### src/rtl/obsm.sv
// obsm: output-port arbiter for a wormhole router. Picks one input port whose
// FIFO head is a HEAD flit (round-robin after the last served port), then holds
// the output for that port until its TAIL flit has been popped.
//
// Ports:
//   clk   - clock, all state on rising edge
//   rst   - asynchronous active-low reset
//   reqv  - per-input request for this output port
//   flow  - per-input head-of-FIFO flit type, port i at [2i+1:2i]
//   full  - output FIFO full
//   ack   - one-hot pop grant to the owning input (combinational)
//   sel   - crossbar select, index of the owning input
//   we    - output FIFO write enable, ack delayed one cycle
//   busy  - a packet currently owns the output
module obsm #(
    parameter int unsigned NPORT = 4
) (
    input  logic                 clk,
    input  logic                 rst,
    input  logic [NPORT-1:0]     reqv,
    input  logic [2*NPORT-1:0]   flow,
    input  logic                 full,
    output logic [NPORT-1:0]     ack,
    output logic [1:0]           sel,
    output logic                 we,
    output logic                 busy
);

    localparam int unsigned PW = (NPORT > 1) ? $clog2(NPORT) : 1;

    // Flit type encodings; BODY (2'b10) needs no special handling here.
    localparam logic [1:0] EMPT = 2'b00;
    localparam logic [1:0] HEAD = 2'b01;
    localparam logic [1:0] TAIL = 2'b11;

    localparam logic [0:0] IDLE = 1'b0;
    localparam logic [0:0] BUSY = 1'b1;

    logic [0:0]       state, state_nxt;
    logic [NPORT-1:0] grant, grant_nxt;
    logic [PW-1:0]    gidx, gidx_nxt;
    logic [PW-1:0]    ptr, ptr_nxt;

    logic [1:0]       flow_a [NPORT];
    logic [NPORT-1:0] elig;
    logic [1:0]       flow_g;
    logic             pick_vld;
    logic [PW-1:0]    pick_idx;
    int unsigned      idx;

    // Unpack flow into per-port types and find HEAD-ready requesters.
    always_comb begin
        elig = '0;
        for (int unsigned i = 0; i < NPORT; i++) begin
            flow_a[i] = flow[2*i +: 2];
            elig[i]   = reqv[i] && (flow[2*i +: 2] == HEAD);
        end
    end

    assign flow_g = flow_a[gidx];

    // Round-robin pick starting at ptr+1; scanning far-to-near lets the
    // nearest eligible port overwrite earlier candidates.
    always_comb begin
        pick_vld = 1'b0;
        pick_idx = '0;
        idx      = 0;
        for (int unsigned k = NPORT; k >= 1; k--) begin
            idx = (32'(ptr) + k) % NPORT;
            if (elig[PW'(idx)]) begin
                pick_vld = 1'b1;
                pick_idx = PW'(idx);
            end
        end
    end

    // Pop grant: only the owner, only when a flit is present and space exists.
    always_comb begin
        ack = '0;
        if ((state == BUSY) && !full && (flow_g != EMPT)) begin
            ack = grant;
        end
    end

    // Next-state logic.
    always_comb begin
        state_nxt = state;
        grant_nxt = grant;
        gidx_nxt  = gidx;
        ptr_nxt   = ptr;
        case (state)
            IDLE: begin
                if (pick_vld) begin
                    state_nxt = BUSY;
                    grant_nxt = NPORT'(1) << pick_idx;
                    gidx_nxt  = pick_idx;
                end
            end
            BUSY: begin
                if ((|ack) && (flow_g == TAIL)) begin
                    state_nxt = IDLE;
                    ptr_nxt   = gidx;
                end
            end
            default: state_nxt = IDLE;
        endcase
    end

    // State register; we tracks ack one cycle late to match the input FIFO read latency.
    always_ff @(posedge clk or negedge rst) begin
        if (!rst) begin
            state <= IDLE;
            grant <= '0;
            gidx  <= '0;
            ptr   <= PW'(NPORT - 1);
            we    <= 1'b0;
        end else begin
            state <= state_nxt;
            grant <= grant_nxt;
            gidx  <= gidx_nxt;
            ptr   <= ptr_nxt;
            we    <= |ack;
        end
    end

    assign sel  = 2'(gidx);
    assign busy = (state == BUSY);

endmodule

### config.mk
export PLATFORM = asap7
export DESIGN_NAME = obsm
export DESIGN_NICKNAME = d
export VERILOG_FILES = /design/src/rtl/obsm.sv
export SDC_FILE = /design/constraint.sdc
export NUM_CORES = 1
export LEC_CHECK = 0
export BUFFER_PORTS_ARGS = -buffer_cell BUFx2_ASAP7_75t_R
export CAP_MARGIN = 20
export CORE_MARGIN = 1
export CORE_UTILIZATION = 40
export CORNER = WC
export CTS_BUF_LIST = BUFx2_ASAP7_75t_R
export DETAILED_ROUTE_END_ITERATION = 10
export GPL_TIMING_DRIVEN = 1
export PLACE_DENSITY = 0.72
export RECOVER_POWER = 25
export SYNTH_ARGS = -nofsm -noshare
export SYNTH_HDL_FRONTEND = slang
export SYNTH_SLANG_ARGS = --single-unit
### constraint.sdc
# times in ps, capacitances in fF
create_clock -name clk -period 990 [get_ports clk]
set_input_delay 148.5 -clock clk [delete_from_list [all_inputs] [get_ports clk]]
set_output_delay 148.5 -clock clk [all_outputs]
set_load 0.5 [all_outputs]
# [Word level (Yosys, flattened, before mapping)]
# Cells that the tools add are included.
[op_classes] addsub=4 order_cmp=5 n_eq_ne=5 shift=1 muxes=23 bitwise_logic=2 reduce_logical=12
[ops] cell="< comparator 2 x 3 -> 1 bit (second input constant)" count=4
[ops] cell="two-way mux 2 bit" count=6
[ops] cell="two-way mux 1 bit" count=10
[ops] cell="binary-select mux 1 bit (select 2 bit)" count=4
[ops] cell="equality test 2 x 1 -> 1 bit (second input constant)" count=4
[ops] cell="logical AND 1 bit" count=7
[ops] cell="adder 2 x 1 -> 2 bit (second input constant)" count=2
[ops] cell="adder 2 bit (second input constant)" count=2
[ops] cell="binary-select mux 2 bit (select 2 bit)" count=1
[ops] cell="two-way mux 4 bit" count=1
[ops] cell="AND reduction 2 bit" count=2
[ops] cell="OR reduction 4 bit" count=1
[ops] cell="<< shifter 1 x 2 -> 4 bit (first input constant)" count=1
[ops] cell=">= comparator 3 bit (second input constant)" count=1
[ops] cell="inverter 2 -> 3 bit" count=1
[ops] cell="equality test 2 bit (second input constant)" count=1
[ops] cell="one-hot mux 1 bit (2 select lines)" count=1
[ops] cell="nonzero test 2 bit" count=1
[ops] cell="zero test 1 bit" count=1
[ops] cell="inverter 1 bit" count=1
[totals] reg_bits=10 inputBits=15 out_inout_bits=8 wordCells=57

# [Depth between registers and ports, before layout]
# Gate-level depths: netlist of run 1.
[logic_depth] depth_word=11 ltp_mapped=6

# [Least setup slack after synthesis of run 1]
# No wires, ideal clock.
[synth_path] path_type="input -> output" start="input flow[3]" end="output ack[0]" arrival_time_ps=343.1 required_time_ps=841.5 path_slack_ps=498.4 cell_stages=5 path_buffers=0 cell_sequence="INVx1 OA211x2 OA22x2 OR3x2 NOR2x1"
[synth_via] elab_chain_len=6
[synth_lines] item="start, declared" line="21" source="input logic [2*NPORT-1:0] flow,"
[synth_lines] item="binary-select mux 2 bit (select 2 bit)" line="60" source="assign flow_g = flow_a[gidx];"
[synth_lines] item="two-way mux 2 bit (implied by the code) (2 in series)" line="60"
[synth_lines] item="nonzero test 2 bit" line="80" source="if ((state == BUSY) && !full && (flow_g != EMPT)) begin"
[synth_lines] item="logical AND 1 bit" line="80"
[synth_lines] item="two-way mux 4 bit" line="80"
[synth_lines] item="end, declared" line="23" source="output logic [NPORT-1:0] ack,"
# Every way passes these cells. The select of a mux whose other input is x is not followed.

# [Worst setup path after layout of run 1]
[layout_path] start="register gidx[0], in the netlist sel[0]" end="output ack[1]"
[layout_via] elab_chain_len=7
[layout_lines] item="start, declared" line="41" source="logic [PW-1:0] gidx, gidx_nxt;"
[layout_lines] item="start signal, assigned" line="120" source="gidx <= gidx_nxt;"
[layout_lines] item="inverter 2 -> 3 bit (implied by the code)" line="60"
[layout_lines] item="binary-select mux 2 bit (select 2 bit)" line="60"
[layout_lines] item="two-way mux 2 bit (implied by the code) (2 in series)" line="60"
[layout_lines] item="nonzero test 2 bit" line="80"
[layout_lines] item="logical AND 1 bit" line="80"
[layout_lines] item="two-way mux 4 bit" line="80"
# Every way passes these cells. The select of a mux whose other input is x is not followed.

==> results by group, run 1 <==
Floorplan
  – I/O pin count: 23
  – Chip Height: between 7 and 8 µm
  – Initial Util: a little over two fifths
  – Die ar.: about 51 µm²
  – Horiz. Die Dim: 7.16 µm
  – Row cnt: 18
  – Core Area: approximately 25 µm²

Outcome
  – Status: finished, final reports clean

Worst setup path
  – WP data arrival: around 440 ps
  – Kind of critical path: flip-flop to output port
  – Required time of the critical path: approximately 840 ps
  – CP max FO: 10
  – Crit start category: flip-flop
  – Setup crit end kind: output port
  – R2R setup slack: approximately 600 ps

STA
  – Max-slew headroom at the worst pin: between 50% and 60%
  – Final-report setup violation count: 0
  – Max Fclk: around 1700 MHz
  – Final Hold Viols: 0
  – Crit share post-route: 59.9%
  – Setup TNS: 0 ps
  – Worst Tran Pin Value: approximately 140 ps
  – RSZ-0062 raised after global routing: false
  – Crit path time final: between 500 and 600 ps
  – Clock skew: 3.28 ps
  – Max-slew violations: 0

Synthesis
  – Distinct cells, synth: 30
  – Synthesized cell area: approximately 11 µm²
  – Post-synth ARST share: 100%
  – Dominant synthesized flop cell: DFFASRHQNx1
  – Most frequent cells after synthesis: INVx1, DFFASRHQNx1, NOR2x1, NAND2x1
  – Synth Instances: 84
  – Synth area leader: DFFASRHQNx1
  – Post-synthesis sequential area ratio: a little over a third
  – Area contributors post-synth: DFFASRHQNx1, INVx1, NOR2x1, NAND2x1, OA21x2
  – Yosys top cell area share: a little over a third
  – Yosys warns: 1
  – Syn avg cell area: 0.127 µm²
  – Most frequent cell after synthesis: INVx1
  – Yosys reg bits: 10

Clock tree
  – TritonCTS clock tree: built
  – Clk slew on worst S/H paths: between 20 and 25 ps
  – CTS Buf Count: 3
  – H-Tree Depth: 1
  – Hold buffer count at cts: 0
  – CTS Buffer Depth: 2
  – Clock Latency Late Sink: approximately 56 ps
  – Root Buffer: BUFx2
  – Post-CTS Resized: 0
  – Post-CTS repair timing setup buffer count: 0
  – CTS sink count: 10

Global route
  – Largest net degree at the start of global routing: 11
  – Vias in the first global route: 919
  – Gr ovfl total: 0
  – First-pass GRT wire length: about 370 µm
  – Tot GR Track Use: roughly 5.6%

Finish
  – Multi-input gate area: 5.85 µm²
  – Layout area overhead: 27.8%
  – Final non-filler cell area: 13.6 µm²
  – Fillers: around 130
  – Final core occ: 54.6%
  – Fin nets: 132
  – Layout cell share with drive strength beyond 1: about 37%
  – Diode count: 0
  – Register area: roughly 3.8 µm²

Drt
  – Vias post-DR: roughly 890
  – Initial DRT Pass Iterations: 2
  – Routed WL: between 200 and 250 µm
  – Post-DR vias/cell: between 5 and 6
  – Initial DRC Count: 5
  – Post-route DRC: 0
  – Routed Antenna Nets: 0
  – Wire length per cell: about 1.4 µm

Pwr
  – Leakage: approximately 120 nW
  – Pwr Density: roughly 4000 nW/µm²
  – Worst vdd ir: around 1.9 mV

Place
  – Gp weighted congestion: around 0.50
  – Port Buffers: 22
  – DP HPWL: 181 µm
  – DP Area: ~13 µm²

Min path
  – HP Class: input port to async pin

Run
  – Max-cap viol count: 0
[stage by stage]
stage / hold WS [ps] / power, mW / std cells / worst slack (ps)
2_1_floorplan: 87.4 / 0.0437 / 93 / 498
3_3_place_gp: 92.1 / 0.0486 / 148 / 433
3_5_place_dp: 92.6 / 0.0491 / 148 / 431
4_1_cts: 91.2 / 0.0542 / 151 / 396
5_1_grt: 88.1 / 0.0563 / 151 / 377
6_report: 91.6 / 0.0539 / 151 / 397
[critical path: stages (launching register included)]
cell and delay [ps]:
DFFASRHQNx1 141, NAND2x1 25, OA211x2 58, OA22x2 42, OR3x2 71, NOR2x1 20
BUFx2 29
[cell families (layout without fill, tap and decap cells)]
logic type	Yosys count	after routing	synth area share, %
and+or+nand+nor	32	32	28.7
buffers and inverters	18	40	9.17
DFF	10	10	35.6
AOI/OAI and AO/OA	23	23	26.1
other	1	10	0.410
[report_power, final]
part / internal (mW) / switching (mW) / total, mW
clock: 0.00241 / 0.00265 / 0.00506
combinational: 0.0148 / 0.0121 / 0.0270
sequential: 0.0157 / 0.00612 / 0.0219
[sequential cells by signal, summed over array words and instances, names as in the netlist]
| signal | count |
|---|---|
| grant | 4 |
| ptr | 2 |
| sel | 2 |
| busy | 1 |
| we | 1 |
[cell usage in the layout, fill, tap and decap left out]
cell	instances
BUFx2	25
INVx1	14
DFFASRHQNx1	10
TIEHIx1	10
NOR2x1	7
NAND2x1	6
OR3x1	5
OA21x2	5
OA211x2	4
AND4x1	4
OAI22x1	3
AND2x2	2
NAND3x1	2
AND3x1	2
AO22x1	2
AO21x1	2
INVx2	1
OA22x2	1
OR3x2	1
OR4x1	1
AO33x2	1
AO32x1	1
OAI21x1	1
AND5x1	1
OA33x2	1
OR2x2	1
AO221x1	1
AOI21x1	1
[routing by layer]
layer / vias to the layer above / global-route usage, % / wire length [µm]
M6: 0 / 0 / 0
M1: 351 / - / -
M5: 0 / 3.55 / 22
M3: 58 / 11.7 / 107
M7: - / 0 / 0
M2: 457 / 9.91 / 68
M4: 23 / 2.40 / 15
[layout make-up]
class | count | share of cell area [%]
repair buffers | 22 | 11.8
clock buffers | 3 | 1.61
flip-flops and latches | 10 | 27.8
inverters | 15 | 4.93
well taps | 36 | 7.71
tie cells | 10 | 3.21
multi-input cells | 55 | 42.9
[path summary, 6_finish.rpt]
path | startpoint | end | cells past startpoint
worst max-delay path | sel[0] | ack[1] | 6
worst min-delay path | rst | grant[1] | 1
worst max register to register | sel[0] | ptr[1] | 5
worst min register to register | grant[0] | grant[0] | 1
max in group asynchronous | rst | ptr[0] | 1
min in group clk | grant[0] | grant[0] | 1
Power figures use the tool's default switching activity.
==> run 2, diff against run 1 <==
- ABC_AREA: unset -> 1
- PLACE_DENSITY: 0.72 -> 0.69
- clock period: 990 -> 556 ps (I/O delays scaled with it)
==> results by group, run 2 <==
Finish
  – Register area: ~3.8 µm²
  – Largest reg by FF count: grant
  – Fillers: 220
  – Highest-count cells in the layout ignoring fill and taps: BUFx2, NAND2x1, NOR2x1, OAI21x1, AOI21x1
  – Diode count: 0
  – Layout cell share with drive strength beyond 1: 31.9%
  – Layout area overhead: 19.9%
  – Number of flip-flops under the largest register name: 4
  – Final core occ: just over 50%
  – Multi-input gate area: between 10 and 15 µm²
  – Fin nets: roughly 180
  – Commonest non-fill, non-tap cell in the layout: BUFx2

Synthesis
  – Synthesized cell area: between 15 and 20 µm²
  – Most frequent cell after synthesis: NAND2x1
  – Post-synthesis sequential area ratio: between 20% and 30%
  – Area contributors post-synth: DFFASRHQNx1, NAND2x1, OAI21x1, AOI21x1, NOR2x1
  – Yosys warns: 1
  – Synth Instances: about 130
  – Synth area leader: DFFASRHQNx1
  – Distinct cells, synth: 22
  – Yosys reg bits: 10
  – Yosys top cell area share: roughly 24%
  – Post-synth ARST share: 100%
  – Most frequent cells after synthesis: NAND2x1, NOR2x1, OAI21x1, AOI21x1, INVx1
  – Syn avg cell area: about 0.12 µm²
  – Dominant synthesized flop cell: DFFASRHQNx1

Worst setup path
  – WP data arrival: 437 ps
  – FF-to-FF End: ptr[1]
  – Delay-heaviest family, CP: flip-flops
  – Worst path slowest cell: DFFASRHQNx1
  – FF-to-FF path depth: 9
  – Required time of the critical path: 473 ps
  – CP Depth: 7
  – CP dominant cell by count: AOI21x1
  – CP Cell Sequence: INVx5 -> NAND2x1 -> AOI21x1 -> NOR2x1 -> AOI21x1 -> AND2x2 -> BUFx2
  – CP max FO: 6
  – Crit start category: flip-flop
  – Max incr delay on CP: 148 ps
  – Kind of critical path: flip-flop to output port
  – CP Buf/Inv Count: 2
  – FF-to-FF Start: sel[0]
  – Setup crit end kind: output port
  – R2R setup slack: 81 ps

Clock tree
  – Post-CTS Resized: 0
  – Post-CTS repair timing setup buffer count: 0
  – Clock Latency Late Sink: between 50 and 60 ps
  – Hold buffer count at cts: 0
  – CTS sink count: 10
  – CTS Buf Count: 3
  – Clk slew on worst S/H paths: roughly 32 ps
  – CTS Buffer Depth: 2
  – H-Tree Depth: 1
  – TritonCTS clock tree: built
  – Root Buffer: BUFx2

STA
  – Final worst slack: roughly 35 ps
  – Final Hold Viols: 0
  – Max-slew violations: 0
  – Max Fclk: 1920 MHz
  – Worst Tran Pin Value: about 150 ps
  – Setup TNS: 0 ps
  – Hold_ws: 20.9 ps
  – Max-slew headroom at the worst pin: a little over half
  – RSZ-0062 raised after global routing: false
  – Clock skew: around 4.5 ps
  – Crit share post-route: between 90 and 100%
  – Final-report setup violation count: 0
  – Crit path time final: between 500 and 600 ps

Floorplan
  – Row cnt: 22
  – I/O pin count: 23
  – Initial Util: between 40% and 50%
  – Chip Height: 8.24 µm
  – Horiz. Die Dim: around 8 µm
  – Die ar.: 67.9 µm²
  – Core Area: about 37 µm²

Place
  – DP HPWL: between 200 and 250 µm
  – Pre-CTS worst setup slack: between 80 and 90 ps
  – Port Buffers: 22
  – Gp weighted congestion: between 0.4 and 0.5

Pwr
  – Pwr Density: roughly 8600 nW/µm²
  – Worst vdd ir: approximately 2.2 mV
  – Leakage: approximately 180 nW
  – Final Total Pwr: roughly 0.16 mW

Drt
  – M3 WL post-DR: 138 µm
  – Post-DR vias/cell: between 5 and 6
  – Initial DRC Count: 28
  – Top layer reached by signal wires: M5
  – Vias post-DR: ~1.1k
  – Wire length per cell: about 1.3 µm
  – Initial DRT Pass Iterations: 2
  – M4 wire length: ~20 µm
  – Routed WL: around 270 µm
  – Post-route DRC: 0
  – M2 wire length: ~90 µm
  – Routed Antenna Nets: 0

Global route
  – Gr ovfl total: 0
  – Vias in the first global route: between 1k and 1.5k
  – Tot GR Track Use: 5.73%
  – First-pass GRT wire length: 501 µm
  – Largest net degree at the start of global routing: 11

Run
  – Max-cap viol count: 0

Outcome
  – Status: finished, final reports clean

Min path
  – HP Class: input port to async pin
## run 2: changes by cell type after synthesis, moves of 5 or more
cell | before | now
OR3x1 | 5 | 0
AOI21x1 | 1 | 14
NAND2x1 | 6 | 23
OA21x2 | 5 | 0
NOR2x1 | 7 | 18
OAI21x1 | 1 | 16
AND2x2 | 2 | 7
## run 2: metal layers
| layer | vias to the layer above | GRT usage, % |
|---|---|---|
| M7 | - | 0 |
| M5 | 0 | 3.03 |
| M4 | 20 | 1.11 |
| M6 | 0 | 0 |
| M1 | 451 | - |
| M3 | 55 | 12.1 |
| M2 | 572 | 11.7 |
## run 2: power breakdown
part	internal [mW]	switching, mW
logic	0.0427	0.0684
clock network	0.00466	0.00597
registers	0.0276	0.0109
## run 2: logic make-up (layout without fill, tap and decap cells)
family,after synthesis,after routing,synth area share (%)
AND/OR/NAND/NOR,60,60,38.3
flip-flops,10,10,24.3
other,1,10,0.281
XOR/XNOR,1,1,1.12
buffers and inverters,21,45,10.1
AO/OA/AOI/OAI,34,34,25.8
## run 2: worst max path at each step
stage | from | to | slack (ps)
floorplan | ptr[0] | grant[0] | 140
detailed placement | sel[0] | ptr[1] | 81
global placement | sel[0] | ptr[0] | 84
global route | sel[0] | ack[0] | 17
CTS | sel[0] | ack[0] | 34
finish | sel[0] | ack[0] | 35
## run 2: metrics by stage
stage	cell area, µm²	instances
after floorplan	16.0	136
after global placement	18.4	200
after detailed placement	18.4	200
after CTS	18.7	204
after global routing	18.7	204
final	18.7	204
## run 2: cell type report
type	count	share of cell area, %
Tap cell	44	6.87
Inverter	18	5.47
Multi-Input combinational cell	95	54.5
Clock buffer	3	1.17
Tie cell	10	2.34
Timing Repair Buffer	23	9.06
Clock inverter	1	0.313
Sequential cell	10	20.3
==> run 3, diff against run 2 <==
- CAP_MARGIN: 20 -> unset
- CORE_MARGIN: 1 -> 0.75
- clock period: 556 -> 500 ps (I/O delays scaled with it)
==> results by group, run 3 (synthesized netlist as in run 2, its figures left out) <==
Pwr
  – Worst vdd ir: approximately 2.6 mV
  – Clock power frac: roughly 6.4%
  – Final Total Pwr: about 0.18 mW
  – P_int: ~0.086 mW
  – NetSw: 0.0955 mW
  – Sequential share of power: approximately a fifth
  – Switching Share: a little over half
  – Combinational share of power: between 70% and 80%
  – Leakage: between 150 and 200 nW
  – Pwr Density: between 9000 and 10000 nW/µm²

Clock tree
  – TritonCTS clock tree: built
  – Root Buffer: BUFx2
  – Clock Latency Late Sink: roughly 60 ps
  – H-Tree Depth: 1
  – Hold buffer count at cts: 0
  – CTS sink count: 10
  – CTS Buf Count: 3
  – Clk slew on worst S/H paths: 31 ps
  – CTS Buffer Depth: 2

Drt
  – M3 WL post-DR: 134 µm
  – Initial DRC Count: 1
  – Routed Antenna Nets: 0
  – M4 wire length: around 14 µm
  – Post-route DRC: 0
  – Routed WL: around 260 µm
  – M2 wire length: slightly below 100 µm
  – Post-DR vias/cell: 5.26
  – Vias post-DR: approximately 1.1k
  – Initial DRT Pass Iterations: 2
  – Wire length per cell: between 1 and 1.5 µm

STA
  – Final-report setup violation count: 0
  – Max-slew violations: 0
  – Clock skew: around 4.0 ps
  – Crit share post-route: 96.0%
  – Setup TNS: 0 ps
  – Max Fclk: roughly 2100 MHz
  – Max-slew headroom at the worst pin: a little under two thirds
  – Worst Tran Pin Value: 117 ps
  – RSZ-0062 raised after global routing: true
  – Final Hold Viols: 0
  – Crit path time final: 480 ps

Finish
  – Final core occ: 51.4%
  – Number of flip-flops under the largest register name: 4
  – Fin nets: about 180
  – Diode count: 0
  – Fillers: ~210
  – Highest-count cells in the layout ignoring fill and taps: BUFx2, NAND2x1, NOR2x1, OAI21x1, AOI21x1
  – Layout area overhead: 21.8%
  – Largest reg by FF count: grant
  – Layout cell share with drive strength beyond 1: 33.1%
  – Commonest non-fill, non-tap cell in the layout: BUFx2

Global route
  – Gr ovfl total: 0
  – First-pass GRT wire length: about 460 µm
  – Vias in the first global route: about 1.1k
  – Largest net degree at the start of global routing: 11
  – Tot GR Track Use: around 6.1%

Floorplan
  – Core Area: 36.9 µm²
  – Die ar.: about 60 µm²
  – Chip Height: a little under 8 µm
  – Row cnt: 22
  – Initial Util: between 40% and 50%
  – Horiz. Die Dim: 7.74 µm
  – I/O pin count: 23

Worst setup path
  – CP max FO: 6
  – R2R setup slack: around 41 ps
  – Setup crit end kind: output port
  – Crit start category: flip-flop
  – End of the critical path: ack[3]
  – FF-to-FF End: grant[0]
  – FF-to-FF Start: ptr[0]
  – WP data arrival: 405 ps
  – Required time of the critical path: between 400 and 500 ps
  – FF-to-FF path depth: 11
  – Kind of critical path: flip-flop to output port
  – Critical Path Source: sel[0]

Place
  – Gp weighted congestion: about 0.50
  – Port Buffers: 22
  – DP HPWL: ~240 µm

Min path
  – HP Class: input port to async pin

Run
  – Max-cap viol count: 0

Outcome
  – Status: finished, final reports clean
run 3: cell types whose count changed in the layout (fill, tap and decap cells not counted):
cell	before	now
BUFx6f	0	1
INVx5	1	0
INVx6	0	1
BUFx2	25	27
run 3: worst min path at each step:
stage,slack [ps],cells after the start,to,start
after floorplan,32,0,ptr[0],rst
after global placement,84,1,we,rst
after detailed placement,84,1,we,rst
after CTS,14,1,grant[0],rst
after global routing,11,1,we,rst
final,14,1,grant[2],rst
run 3: what timing repair did:
item | CTS | global route
setup endpoints to repair | 4 | 4
endpoints found under the hold margin | 0 | 0
resized for setup | 0 | 1
pin swaps | 0 | 4
setup buffers | 1 | 0
run 3: power groups by stage:
stage / Clock (mW) / Sequential [mW] / Combinational [mW]
global placement: 0 / 0.0407 / 0.127
CTS: 0.0118 / 0.0387 / 0.133
finish: 0.0117 / 0.0386 / 0.132
detailed placement: 0 / 0.0410 / 0.129
global route: 0.0126 / 0.0393 / 0.141
floorplan: 0 / 0.0370 / 0.119
run 3: worst max-delay path, cell delays in order, from the launching register on:
cell and delay [ps]:
DFFASRHQNx1 104, BUFx6f 42, INVx6 16, NAND2x1 15, AOI21x1 20, NOR2x1 29
AOI21x1 47, AND2x2 45, BUFx2 25
run 3: cell type report:
type,count,area [µm²],area share [%]
well taps,44,1.28,6.76
repair buffers,26,1.98,10.5
inverters,18,1.04,5.46
multi-input cells,95,10.2,53.6
tie cells,10,0.437,2.31
clock inverters,1,0.0583,0.307
flip-flops and latches,10,3.79,20.0
clock buffers,3,0.219,1.15
run 3: metal layers:
| metal | vias to the layer above | track usage, % | share of wire, % |
|---|---|---|---|
| M2 | 567 | 12.9 | 37 |
| M7 | - | 0 | 0 |
| M1 | 458 | - | - |
| M5 | 0 | 2.18 | 5.4 |
| M4 | 19 | 1.49 | 5.4 |
| M3 | 45 | 12.9 | 51 |
| M6 | 0 | 0 | 0 |
run 3: stage by stage:
| stage | area (µm²) | worst slack [ps] | instances | hold slack, ps |
|---|---|---|---|---|
| 2_1_floorplan | 16.0 | 83.7 | 136 | 32.2 |
| 3_3_place_gp | 18.5 | 28.1 | 202 | 83.8 |
| 3_5_place_dp | 18.5 | 21.0 | 202 | 84.3 |
| 4_1_cts | 19.0 | 14.0 | 207 | 14.0 |
| 5_1_grt | 19.0 | -0.518 | 207 | 10.7 |
| 6_report | 19.0 | 19.9 | 207 | 14.0 |
